**src/rtl/mpu_pixel_writer.sv**
```systemverilog
// MPU-driven framebuffer write engine: register decode, cursor with auto-increment,
// hardware fill, and a small FIFO draining into the memory manager's write port.
module mpu_pixel_writer #(
    parameter int unsigned WIDTH      = 320,
    parameter int unsigned HEIGHT     = 240,
    parameter int unsigned X_BITS     = 9,
    parameter int unsigned Y_BITS     = 8,
    parameter int unsigned DATA_BITS  = 8,
    parameter int unsigned FIFO_DEPTH = 4
) (
    input  logic                 clock,
    input  logic                 resetN,
    input  logic                 mpuChipSelect,
    input  logic                 mpuWriteEnable,
    input  logic [2:0]           mpuRegisterSelect,
    input  logic [7:0]           mpuData,
    input  logic                 memoryWriteSlot,
    output logic                 memoryWriteRequest,
    output logic [X_BITS-1:0]    memoryXCoord,
    output logic [Y_BITS-1:0]    memoryYCoord,
    output logic [DATA_BITS-1:0] memoryWriteData,
    output logic                 busy,
    output logic                 overflow
);

    localparam int unsigned PtrBits   = (FIFO_DEPTH > 1) ? $clog2(FIFO_DEPTH) : 1;
    localparam int unsigned CntBits   = PtrBits + 1;
    localparam int unsigned EntryBits = X_BITS + Y_BITS + DATA_BITS;

    logic                 strobe_q;
    logic [X_BITS-1:0]    x_q, x_d;
    logic [Y_BITS-1:0]    y_q, y_d;
    logic [1:0]           mode_q, mode_d;
    logic [15:0]          fill_cnt_q, fill_cnt_d;
    logic                 fill_active_q, fill_active_d;
    logic [DATA_BITS-1:0] fill_val_q, fill_val_d;
    logic [16:0]          remaining_q, remaining_d;
    logic                 overflow_q, overflow_d;
    logic [PtrBits-1:0]   wr_ptr_q, wr_ptr_d, rd_ptr_q, rd_ptr_d;
    logic [CntBits-1:0]   count_q, count_d;
    logic [EntryBits-1:0] mem_q [FIFO_DEPTH];

    logic                 mpu_event, fifo_full, fifo_pop, fifo_push, in_range, advance;
    logic                 ovf_set, ovf_clr;
    logic [EntryBits-1:0] push_entry, head;

    // Next cursor position; X or Y wraps at its last (or any out-of-range) value and
    // carries into the other coordinate.
    function automatic logic [X_BITS+Y_BITS-1:0] advance_cursor(
        input logic [X_BITS-1:0] x,
        input logic [Y_BITS-1:0] y,
        input logic [1:0]        mode
    );
        logic [X_BITS-1:0] nx;
        logic [Y_BITS-1:0] ny;
        nx = x;
        ny = y;
        case (mode)
            2'b01: begin
                if (32'(x) >= WIDTH - 1) begin
                    nx = '0;
                    ny = (32'(y) >= HEIGHT - 1) ? '0 : y + Y_BITS'(1);
                end else begin
                    nx = x + X_BITS'(1);
                end
            end
            2'b10: begin
                if (32'(y) >= HEIGHT - 1) begin
                    ny = '0;
                    nx = (32'(x) >= WIDTH - 1) ? '0 : x + X_BITS'(1);
                end else begin
                    ny = y + Y_BITS'(1);
                end
            end
            default: ;
        endcase
        return {nx, ny};
    endfunction

    assign mpu_event = mpuChipSelect & mpuWriteEnable & ~strobe_q;
    assign fifo_full = (count_q == CntBits'(FIFO_DEPTH));
    assign fifo_pop  = memoryWriteSlot & (count_q != '0);
    assign in_range  = (32'(x_q) < WIDTH) && (32'(y_q) < HEIGHT);

    always_comb begin
        x_d           = x_q;
        y_d           = y_q;
        mode_d        = mode_q;
        fill_cnt_d    = fill_cnt_q;
        fill_active_d = fill_active_q;
        fill_val_d    = fill_val_q;
        remaining_d   = remaining_q;
        fifo_push     = 1'b0;
        push_entry    = {x_q, y_q, fill_val_q};
        advance       = 1'b0;
        ovf_set       = 1'b0;
        ovf_clr       = 1'b0;

        if (fill_active_q) begin
            if (!fifo_full) begin
                advance     = 1'b1;
                fifo_push   = in_range;
                remaining_d = remaining_q - 17'd1;
                if (remaining_q == 17'd1) begin
                    fill_active_d = 1'b0;
                end
            end
            // The fill owns the cursor; only the count registers stay writable.
            if (mpu_event) begin
                case (mpuRegisterSelect)
                    3'd3, 3'd7: ovf_set = 1'b1;
                    3'd5:       fill_cnt_d[7:0]  = mpuData;
                    3'd6:       fill_cnt_d[15:8] = mpuData;
                    default:    ;
                endcase
            end
        end else if (mpu_event) begin
            case (mpuRegisterSelect)
                3'd0: x_d[7:0] = mpuData;
                3'd1: x_d[X_BITS-1:8] = mpuData[X_BITS-9:0];
                3'd2: y_d = mpuData[Y_BITS-1:0];
                3'd3: begin
                    advance    = 1'b1;
                    push_entry = {x_q, y_q, mpuData[DATA_BITS-1:0]};
                    if (in_range) begin
                        if (!fifo_full || fifo_pop) begin
                            fifo_push = 1'b1;
                        end else begin
                            ovf_set = 1'b1;
                        end
                    end
                end
                3'd4: begin
                    mode_d  = mpuData[1:0];
                    ovf_clr = mpuData[7];
                end
                3'd5: fill_cnt_d[7:0]  = mpuData;
                3'd6: fill_cnt_d[15:8] = mpuData;
                default: begin
                    fill_active_d = 1'b1;
                    fill_val_d    = mpuData[DATA_BITS-1:0];
                    remaining_d   = {1'b0, fill_cnt_q} + 17'd1;
                end
            endcase
        end

        if (advance) begin
            {x_d, y_d} = advance_cursor(x_q, y_q, mode_q);
        end

        overflow_d = ovf_set ? 1'b1 : (ovf_clr ? 1'b0 : overflow_q);
    end

    always_comb begin
        wr_ptr_d = fifo_push ? wr_ptr_q + PtrBits'(1) : wr_ptr_q;
        rd_ptr_d = fifo_pop  ? rd_ptr_q + PtrBits'(1) : rd_ptr_q;
        count_d  = count_q;
        case ({fifo_push, fifo_pop})
            2'b10:   count_d = count_q + CntBits'(1);
            2'b01:   count_d = count_q - CntBits'(1);
            default: ;
        endcase
    end

    always_ff @(posedge clock or negedge resetN) begin
        if (!resetN) begin
            strobe_q      <= 1'b0;
            x_q           <= '0;
            y_q           <= '0;
            mode_q        <= 2'b00;
            fill_cnt_q    <= '0;
            fill_active_q <= 1'b0;
            fill_val_q    <= '0;
            remaining_q   <= '0;
            overflow_q    <= 1'b0;
            wr_ptr_q      <= '0;
            rd_ptr_q      <= '0;
            count_q       <= '0;
        end else begin
            strobe_q      <= mpuChipSelect & mpuWriteEnable;
            x_q           <= x_d;
            y_q           <= y_d;
            mode_q        <= mode_d;
            fill_cnt_q    <= fill_cnt_d;
            fill_active_q <= fill_active_d;
            fill_val_q    <= fill_val_d;
            remaining_q   <= remaining_d;
            overflow_q    <= overflow_d;
            wr_ptr_q      <= wr_ptr_d;
            rd_ptr_q      <= rd_ptr_d;
            count_q       <= count_d;
        end
    end

    // Storage needs no reset: the head is masked while the queue is empty.
    always_ff @(posedge clock) begin
        if (fifo_push) begin
            mem_q[wr_ptr_q] <= push_entry;
        end
    end

    assign head               = mem_q[rd_ptr_q];
    assign memoryWriteRequest = (count_q != '0);
    assign memoryXCoord       = memoryWriteRequest ? head[EntryBits-1 -: X_BITS] : '0;
    assign memoryYCoord       = memoryWriteRequest ? head[DATA_BITS +: Y_BITS] : '0;
    assign memoryWriteData    = memoryWriteRequest ? head[DATA_BITS-1:0] : '0;
    assign busy               = fill_active_q | memoryWriteRequest;
    assign overflow           = overflow_q;

endmodule

```
**config.mk**
```make
export PLATFORM = asap7
export DESIGN_NAME = mpu_pixel_writer
export DESIGN_NICKNAME = d
export VERILOG_FILES = /design/src/rtl/mpu_pixel_writer.sv
export SDC_FILE = /design/constraint.sdc
export NUM_CORES = 1
export LEC_CHECK = 0
export BUFFER_PORTS_ARGS = -buffer_cell BUFx2_ASAP7_75t_R
export CAP_MARGIN = 30
export CORE_UTILIZATION = 50
export CORNER = BC
export DETAILED_ROUTE_END_ITERATION = 16
export PLACE_DENSITY_LB_ADDON = 0.12
export REMOVE_ABC_BUFFERS = 1
export SYNTH_ARGS = -nofsm -noshare
export SYNTH_HDL_FRONTEND = slang
export SYNTH_SLANG_ARGS = --single-unit
```
**constraint.sdc**
```tcl
# times in ps, capacitances in fF
create_clock -name clock -period 300 [get_ports clock]
set_input_delay 30 -clock clock [delete_from_list [all_inputs] [get_ports clock]]
set_output_delay 30 -clock clock [all_outputs]
set_load 2 [all_outputs]
```
==> impl_metrics.env, run 1 <==
export IMPL_syn_to_final_growth_pct=9.76
export IMPL_crit_path_start_kind="flip-flop"
export IMPL_clockRootBuffer="BUFx4"
export IMPL_synth_most_common_cell="NAND2x1"
export IMPL_synth_warnings=1
export IMPL_postCtsSetupBuffers=0
export IMPL_fin_tns_setup_ps=0
export IMPL_crit_arrival_ps=253
export IMPL_top_usage_layer="M2"
export IMPL_dpl_cell_area_um2=139
export IMPL_synth_seq_cells=170
export IMPL_synth_top_area_cell="DFFHQNx1"
export IMPL_worstHoldPathCells=3
export IMPL_post_route_cell_area_um2=146
export IMPL_dieArea_um2=336
export IMPL_drt_first_pass_iters=4
export IMPL_path_max_fanout=25
export IMPL_hp_class="input pin to flip-flop"
export IMPL_synth_async_sr_flop_share_pct=41.2
export IMPL_clk_latency_ps=67
export IMPL_total_power_w=0.00381
export IMPL_diodes=0
export IMPL_reg2regPathDepth=7
export IMPL_slew_limit_headroom_pct=55.7
export IMPL_netlist_instances=995
export IMPL_grt_use_m2_pct=23.6
export IMPL_vias=9051
export IMPL_cts_hold_fix_buffers=15
export IMPL_clock_path_buffers=2
export IMPL_critPathRequiredTime_ps=270
export IMPL_synthTopCellsByCount="NAND2x1 (117), DFFHQNx1 (100), OA21x2 (100)"
export IMPL_num_nets_final=1111
export IMPL_ys_types=38
export IMPL_maxCapViolations=0
export IMPL_die_h_um=18.3
export IMPL_fin_crit_ps=283
export IMPL_ir_drop_mv=9.23
export IMPL_synthesis_area_um2=133
export IMPL_io_pins=44
export IMPL_endpoint_kind="output port"
export IMPL_ys_seq_area_share_pct=41.8
export IMPL_dp_cells=1180
export IMPL_wl_mm=2.56
export IMPL_drv_slew=0
export IMPL_grtUsagem3_pct=18.1
export IMPL_synth_top_cell_area_share_pct=21.9
export IMPL_drive_above_1_share_pct=34.5
export IMPL_crit_type="flip-flop to output port"
export IMPL_routabilityCongestion=0.553
export IMPL_grt_m4_usage_pct=1.92
export IMPL_synth_top_cells_by_area="DFFHQNx1 (22%), DFFASRHQNx1 (20%), NAND2x1 (7.7%)"
export IMPL_syn_avg_cell_area_um2=0.134
export IMPL_fmax_ghz=3.53
export IMPL_fp_coreArea_um2=263
export IMPL_wl_per_cell_um=2.09
export IMPL_ant_nets=0
export IMPL_grt_ovfl_total=0
export IMPL_synth_ff_type="DFFHQNx1"
export IMPL_outcome="completed"
export IMPL_die_w_um=18.3
export IMPL_h_tree_depth=4
export IMPL_tightest_slew_ps=142
export IMPL_fin_crit_sh_pct=94.5
export IMPL_start_util_pct=50.6
export IMPL_finalClockSkew_ps=9.41
export IMPL_grtUsageTotal_pct=9.24
export IMPL_cts_tree="done"
export IMPL_grt_setup_unrepaired="no"
export IMPL_placementRows=60
export IMPL_p_per_area_mw_per_mm2=26000
export IMPL_hold_viol_final=0
export IMPL_io_buffers=43
export IMPL_grt_max_degree=60
export IMPL_cts_resized_gates=0
export IMPL_p_leak_nw=91.4
export IMPL_grt_pass1_vias=8138
export IMPL_cts_sinks=170
export IMPL_route_detailed_drc=0
export IMPL_grt_first_pass_wirelength_mm=4.09
export IMPL_layout_cells_non_filler=1228
export IMPL_viasPerCell=7.37
export IMPL_drtIter0Drc=203
export IMPL_numCtsBuffers=17
export IMPL_setup_viol=0
export IMPL_dp_hpwl_mm=1.72
export IMPL_path_clk_slew_ps=16
==> flip-flops by register name, summed over array words and instances, names as in the netlist <==
signal	flops
mem_q	100
x_q	9
rd_ptr_q	2
y_q	8
wr_ptr_q	2
fill_active_q	1
fill_val_q	8
mode_q	2
overflow	1
count_q	3
strobe_q	1
fill_cnt_q	16
remaining_q	17
==> layout make-up <==
cell class / count / area, µm²
clock buffers: 20 / 3.91
clock inverters: 12 / 2.08
fillers: 1409 / 117
inverters: 88 / 3.85
multi-input cells: 655 / 66.5
flip-flops and latches: 170 / 55.7
well taps: 120 / 3.50
tie cells: 70 / 3.06
repair buffers: 93 / 7.57
==> metal layers <==
layer	vias up	routed length, µm
M7	-	0
M3	364	1240
M2	5148	1100
M5	0	36
M1	3503	-
M4	36	188
M6	0	0
==> cell usage in the layout, fill, tap and decap left out, types with 55 or more instances in the layout <==
master | Yosys | routed
TIEHIx1 | 1 | 70
NAND2x1 | 117 | 117
DFFHQNx1 | 100 | 100
AO21x1 | 55 | 55
OA21x2 | 100 | 100
DFFASRHQNx1 | 70 | 70
BUFx2 | 52 | 60
INVx1 | 88 | 88
AOI21x1 | 70 | 70
OA211x2 | 55 | 55
AND2x2 | 65 | 65
==> per-stage QoR <==
stage	hold slack, ps	util [%]	setup WS [ps]
2_1_floorplan	13.1	-	-105
3_3_place_gp	33.4	52.8	32.1
3_5_place_dp	33.4	52.8	30.1
4_1_cts	1.58	55.5	12.3
5_1_grt	1.94	55.5	6.02
6_report	2.49	55.5	16.6
==> where the power goes <==
| group | switching [W] | leakage, nW | internal [W] | total, W |
|---|---|---|---|---|
| Sequential | 0.000154 | 21.9 | 0.00111 | 0.00126 |
| Clock | 0.000376 | 4.75 | 0.000398 | 0.000774 |
| Combinational | 0.000908 | 64.7 | 0.000861 | 0.00177 |
==> worst paths after layout <==
path                                              start                        end  slack (ps)
worst max-delay path            rd_ptr_q[1]$_DFFE_PN0P_            memoryXCoord[1]          17
worst min-delay path                         mpuData[2]  fill_cnt_q[2]$_DFFE_PN0P_           2
worst max register to register       strobe_q$_DFF_PN0_         x_q[0]$_DFFE_PN0P_          23
worst min register to register   mem_q[2][11]$_DFFE_PP_     mem_q[2][11]$_DFFE_PP_          37
max in group asynchronous                        resetN  fill_cnt_q[1]$_DFFE_PN0P_         240
min in group asynchronous                        resetN    wr_ptr_q[1]$_DFFE_PN0P_           3
==> worst max-delay path, stage by stage, from the launching register on <==
cell and delay, ps:
DFFASRHQNx1 43, INVx1 55, OA211x2 57, OA21x2 17
BUFx2 15
==> kinds of logic (layout without fill, tap and decap cells) <==
family | count (synthesis) | count (layout) | synth area share (%)
compound gates | 333 | 333 | 27.5
xor+xnor | 18 | 18 | 2.17
buf+inv | 169 | 213 | 8.20
flops | 170 | 170 | 41.8
other cells | 1 | 70 | 0.0328
simple gates | 304 | 304 | 20.3
(Power assumes the default switching activity.)
==> run 2, diff against run 1 <==
--- a/constraint.sdc
+++ b/constraint.sdc
@@ -4,2 +4,2 @@
 set_output_delay 30 -clock clock [all_outputs]
-set_load 2 [all_outputs]
+set_load 10 [all_outputs]
==> run 2 against run 1 <==
  * Fmax fell by 2.6%
  * Worst setup slack got worse by 7.5 ps
  * Utilization rose by 0.37 points
  * Register-to-register slack improved by 2 ps
  * Highest routed layer unchanged
  * Flip-flop and latch count did not move
  * Clock skew fell by 4.7 ps
  * Sequential share of layout area fell by 0.25 points
  * Global-route usage barely moved
  * First-iteration DRC count rose by 2.0%
  * Cell area rose by 0.66%
==> impl_metrics.env, run 2 (same netlist as run 1, synthesis figures left out) <==
export IMPL_ir_drop_mv=11.1
export IMPL_die_h_um=18.3
export IMPL_p_per_area_mw_per_mm2=28900
export IMPL_power_switching_w=0.00177
export IMPL_dieArea_um2=336
export IMPL_layout_setup_ws_ps=9.14
export IMPL_grt_setup_unrepaired="no"
export IMPL_outcome="completed"
export IMPL_finalClockSkew_ps=4.72
export IMPL_clockRootBuffer="BUFx4"
export IMPL_drv_slew=0
export IMPL_route_detailed_drc=0
export IMPL_combPwrFrac_pct=49.7
export IMPL_fin_crit_ps=291
export IMPL_power_internal_w=0.00249
export IMPL_critPathRequiredTime_ps=270
export IMPL_slew_limit_headroom_pct=62.6
export IMPL_final_common_cell="NAND2x1"
export IMPL_syn_to_final_growth_pct=10.5
export IMPL_p_leak_nw=93.0
export IMPL_grt_pass1_vias=7900
export IMPL_fin_crit_sh_pct=97.0
export IMPL_wl_mm=2.55
export IMPL_total_power_w=0.00426
export IMPL_grt_first_pass_wirelength_mm=4.08
export IMPL_cts_sinks=170
export IMPL_crit_arrival_ps=261
export IMPL_power_frac_clock_pct=20.5
export IMPL_ant_nets=0
export IMPL_setup_viol=0
export IMPL_start_util_pct=50.6
export IMPL_reg_top3="mem_q: 100 flops, remaining_q: 17 flops, fill_cnt_q: 16 flops"
export IMPL_wl_per_cell_um=2.08
export IMPL_clk_latency_ps=64
export IMPL_vias=9035
export IMPL_final_util_pct=55.9
export IMPL_h_tree_depth=4
export IMPL_numCtsBuffers=17
export IMPL_io_buffers=43
export IMPL_layout_common_cells="NAND2x1 (116), OA21x2 (100), DFFHQNx1 (100), INVx1 (87)"
export IMPL_drive_above_1_share_pct=34.7
export IMPL_diodes=0
export IMPL_dp_hpwl_mm=1.70
export IMPL_routabilityCongestion=0.542
export IMPL_tightest_slew_ps=120
export IMPL_cts_tree="done"
export IMPL_fill_cells=1399
export IMPL_num_nets_final=1112
export IMPL_hold_viol_final=0
export IMPL_largest_register="mem_q"
export IMPL_endpoint_kind="output port"
export IMPL_fp_coreArea_um2=263
export IMPL_crit_path_start_kind="flip-flop"
export IMPL_drt_first_pass_iters=4
export IMPL_placementRows=60
export IMPL_path_max_fanout=58
export IMPL_drtIter0Drc=207
export IMPL_switching_share_pct=41.5
export IMPL_fmax_ghz=3.44
export IMPL_worstHoldPathCells=3
export IMPL_path_clk_slew_ps=13
export IMPL_grt_ovfl_total=0
export IMPL_sequentialPowerShare_pct=29.7
export IMPL_clock_path_buffers=2
export IMPL_maxCapViolations=0
export IMPL_die_w_um=18.3
export IMPL_place_ws_ps=30.7
export IMPL_io_pins=44
export IMPL_viasPerCell=7.35
export IMPL_hp_class="input pin to flip-flop"
export IMPL_reg2regPathDepth=7
export IMPL_largest_reg_flops=100
export IMPL_grt_max_degree=59
export IMPL_crit_type="flip-flop to output port"
export IMPL_fin_tns_setup_ps=0
export IMPL_grtUsageTotal_pct=9.25
==> run 2: final timing paths <==
check,slack (ps),startpoint,to
setup reg to reg,26,strobe_q$_DFF_PN0_,x_q[0]$_DFFE_PN0P_
min in group asynchronous,10,resetN,remaining_q[13]$_DFFE_PN0P_
hold / removal,4,mpuData[2],fill_val_q[2]$_DFFE_PN0P_
setup / recovery,9,rd_ptr_q[0]$_DFFE_PN0P_,memoryYCoord[3]
hold reg to reg,36,mem_q[2][2]$_DFFE_PP_,mem_q[2][2]$_DFFE_PP_
max in group asynchronous,261,resetN,x_q[5]$_DFFE_PN0P_
==> run 2: per-stage QoR <==
step	cell area, µm²	hold slack, ps	instances
6_report	147	3.62	1229
4_1_cts	147	2.37	1229
2_1_floorplan	129	13.1	983
5_1_grt	147	1.80	1229
3_3_place_gp	139	36.2	1180
3_5_place_dp	140	36.5	1182
==> run 2: power groups by stage <==
stage	sequential (W)	combinational (W)	clock [W]
after global routing	0.00128	0.00221	0.000900
after floorplan	0.00137	0.00169	0
final	0.00126	0.00212	0.000873
after global placement	0.00129	0.00212	0
after CTS	0.00126	0.00214	0.000877
after detailed placement	0.00129	0.00213	0
==> run 2: what timing repair did <==
item | 4_1_cts | 5_1_grt
setup endpoints to repair | 0 | 20
endpoints found under the hold margin | 101 | 0
hold buffers | 15 | 0
setup buffers | 0 | 0
resized for setup | 0 | 2
==> run 2: final cells by class <==
cell class	instances	area (µm²)	area share, %
Sequential cell	170	55.7	37.8
Multi-Input combinational cell	655	66.6	45.3
Clock buffer	24	5.26	3.58
Timing Repair Buffer	94	8.19	5.57
Tap cell	120	3.50	2.38
Inverter	88	3.86	2.63
Tie cell	70	3.06	2.08
Clock inverter	8	0.991	0.674
==> run 2: worst max-delay path: stages (launching register included) <==
cell and delay [ps]:
DFFASRHQNx1 48, BUFx6f 26, NAND2x1 25, OA211x2 23, OA21x2 17, BUFx2 25
==> run 2: per-layer routing <==
metal  routed length (µm)  vias to the layer above  GRT usage (%)  share of wire [%]
M7                      0                        -              0                  0
M6                      0                        0              0                  0
M5                     32                        0           1.58                1.3
M4                    184                       32           2.13                7.2
M3                   1230                      373           17.9                 48
M2                   1110                     5125           23.7                 43
M1                      -                     3505              -                  -
==> run 3, diff against run 2 <==
Settings changed: CORE_ASPECT_RATIO set to 1.2.
Clock period 300 ps to 330 ps, I/O delays scaled along.
==> run 3 against run 2 <==
  * Flip-flop and latch count is the same
  * Worst setup slack gained 2.8 ps
  * Clock power shrank 21%
  * Count of clock-buffer cells in the layout shrank 2
  * Sequential share of layout area grew 0.57 points
  * Sequential power shrank 9%
  * Combinational power shrank 9%
  * Die area is essentially flat
  * Cell area shrank 1.5%
  * Utilization shrank 0.27 points
  * Power shrank 12%
  * Non-clock buffer count shrank 10
==> impl_metrics.env, run 3 (same netlist as run 1, synthesis figures left out) <==
export IMPL_grt_max_degree=53
export IMPL_io_buffers=43
export IMPL_seq_area_um2=55.7
export IMPL_cts_sinks=170
export IMPL_multi_input_area_um2=66.5
export IMPL_crit_path_top_delay_cell="DFFASRHQNx1"
export IMPL_io_pins=44
export IMPL_fin_crit_sh_pct=96.4
export IMPL_die_w_um=16.9
export IMPL_grtUsageTotal_pct=9.67
export IMPL_syn_to_final_growth_pct=8.83
export IMPL_grt_first_pass_wirelength_mm=4.13
export IMPL_largest_reg_flops=100
export IMPL_fin_crit_ps=318
export IMPL_critPathRequiredTime_ps=297
export IMPL_layout_cells_non_filler=1228
export IMPL_routabilityCongestion=0.556
export IMPL_grt_ovfl_total=0
export IMPL_tightest_slew_ps=130
export IMPL_placementRows=65
export IMPL_fmax_ghz=3.14
export IMPL_outcome="completed"
export IMPL_grt_setup_unrepaired="no"
export IMPL_maxCapViolations=0
export IMPL_dp_hpwl_mm=1.76
export IMPL_dieArea_um2=336
export IMPL_crit_path_start="rd_ptr_q[0]$_DFFE_PN0P_"
export IMPL_timing_hold_ws_ps=0.464
export IMPL_hp_class="input pin to async pin"
export IMPL_final_common_cell="NAND2x1"
export IMPL_wl_mm=2.58
export IMPL_post_route_cell_area_um2=145
export IMPL_clock_path_buffers=2
export IMPL_numCtsBuffers=17
export IMPL_p_per_area_mw_per_mm2=26000
export IMPL_route_detailed_drc=0
export IMPL_wl_per_cell_um=2.10
export IMPL_path_max_fanout=52
export IMPL_endpoint_kind="output port"
export IMPL_crit_type="flip-flop to output port"
export IMPL_slew_limit_headroom_pct=59.3
export IMPL_diodes=0
export IMPL_setup_viol=0
export IMPL_h_tree_depth=4
export IMPL_clk_latency_ps=64
export IMPL_crit_arrival_ps=285
export IMPL_largest_register="mem_q"
export IMPL_drt_first_pass_iters=4
export IMPL_cp_cell_sequence="BUFx6f, NAND2x1, OA211x2, OA21x2, BUFx2"
export IMPL_grt_pass1_vias=8083
export IMPL_dpl_cell_area_um2=139
export IMPL_drv_slew=0
export IMPL_worst_path_buf_inv=2
export IMPL_cts_tree="done"
export IMPL_die_h_um=19.9
export IMPL_layout_common_cells="NAND2x1 (117), OA21x2 (100), DFFHQNx1 (100), INVx1 (88)"
export IMPL_regToRegSetupSlack_ps=54
export IMPL_timing_critical_path_depth=5
export IMPL_start_util_pct=51.1
export IMPL_p_leak_nw=90.2
export IMPL_dp_cells=1183
export IMPL_postCtsSetupBuffers=0
export IMPL_num_nets_final=1102
export IMPL_cts_resized_gates=0
export IMPL_hold_viol_final=0
export IMPL_fp_coreArea_um2=261
export IMPL_critPathMaxStageDelay_ps=63
export IMPL_ant_nets=0
export IMPL_viasPerCell=7.30
export IMPL_ir_drop_mv=9.11
export IMPL_rr_startpoint="strobe_q$_DFF_PN0_"
export IMPL_vias=8963
export IMPL_fill_cells=1401
export IMPL_cp_top_family="flip-flops"
export IMPL_finalClockSkew_ps=4.09
export IMPL_crit_path_start_kind="flip-flop"
export IMPL_timing_rr_end="x_q[0]$_DFFE_PN0P_"
export IMPL_drtIter0Drc=193
export IMPL_path_clk_slew_ps=13
export IMPL_crit_end="memoryWriteData[4]"
export IMPL_drive_above_1_share_pct=33.9
export IMPL_clockRootBuffer="BUFx4"
export IMPL_reg_top3="mem_q: 100 flops, remaining_q: 17 flops, fill_cnt_q: 16 flops"
export IMPL_reg2regPathDepth=7
## run 3: what timing repair did
action	in CTS	in global routing
endpoints found under the hold margin	64	0
setup endpoints to repair	0	0
hold buffers	14	0
## run 3: area by class of cell
class / count / share of cell area, %
Multi-Input combinational cell: 655 / 45.9
Inverter: 88 / 2.66
Tap cell: 130 / 2.61
Tie cell: 70 / 2.11
Timing Repair Buffer: 84 / 4.78
Clock inverter: 9 / 0.523
Sequential cell: 170 / 38.4
Clock buffer: 22 / 3.00
## run 3: power by group
group,internal (W),switching (W)
clock network,0.000381,0.000312
logic,0.000784,0.00113
registers,0.00101,0.000145
total,0.00217,0.00159
## run 3: worst register-to-register path: cells and delay by family (launching register included)
kind,cells,stage delay (ps)
AO/OA/AOI/OAI,4,123
buffers and inverters,1,32
flip-flops,1,43
AND/OR/NAND/NOR,2,62
## run 3: per-stage QoR
step / setup WS, ps / util [%] / TNS [ps] / total power (W)
after global placement: 58.2 / 53.3 / 0 / 0.00310
after global routing: 12.4 / 55.6 / 0 / 0.00389
after CTS: 34.2 / 55.6 / 0 / 0.00379
after floorplan: -75.5 / - / -4328 / 0.00278
after detailed placement: 56.7 / 53.3 / 0 / 0.00311
final: 12.0 / 55.6 / 0 / 0.00377
## run 3: layer usage
layer | wire length [µm] | share of wire [%] | track usage, % | up-vias
M7 | 0 | 0 | 0 | -
M6 | 0 | 0 | 0 | 0
M1 | - | - | - | 3484
M2 | 1030 | 40 | 22.7 | 5051
M3 | 1330 | 52 | 20.4 | 383
M4 | 188 | 7.3 | 1.95 | 45
M5 | 37 | 1.4 | 1.87 | 0
## run 3: worst min-delay path by stage
stage / startpoint / endpoint / depth (start not counted)
finish: resetN / fill_cnt_q[13]$_DFFE_PN0P_ / 2
global placement: mem_q[2][0]$_DFFE_PP_ / mem_q[2][0]$_DFFE_PP_ / 1
global route: resetN / remaining_q[12]$_DFFE_PN0P_ / 2
floorplan: resetN / count_q[0]$_DFFE_PN0P_ / 0
CTS: resetN / fill_cnt_q[13]$_DFFE_PN0P_ / 2
detailed placement: mem_q[2][5]$_DFFE_PP_ / mem_q[2][5]$_DFFE_PP_ / 1
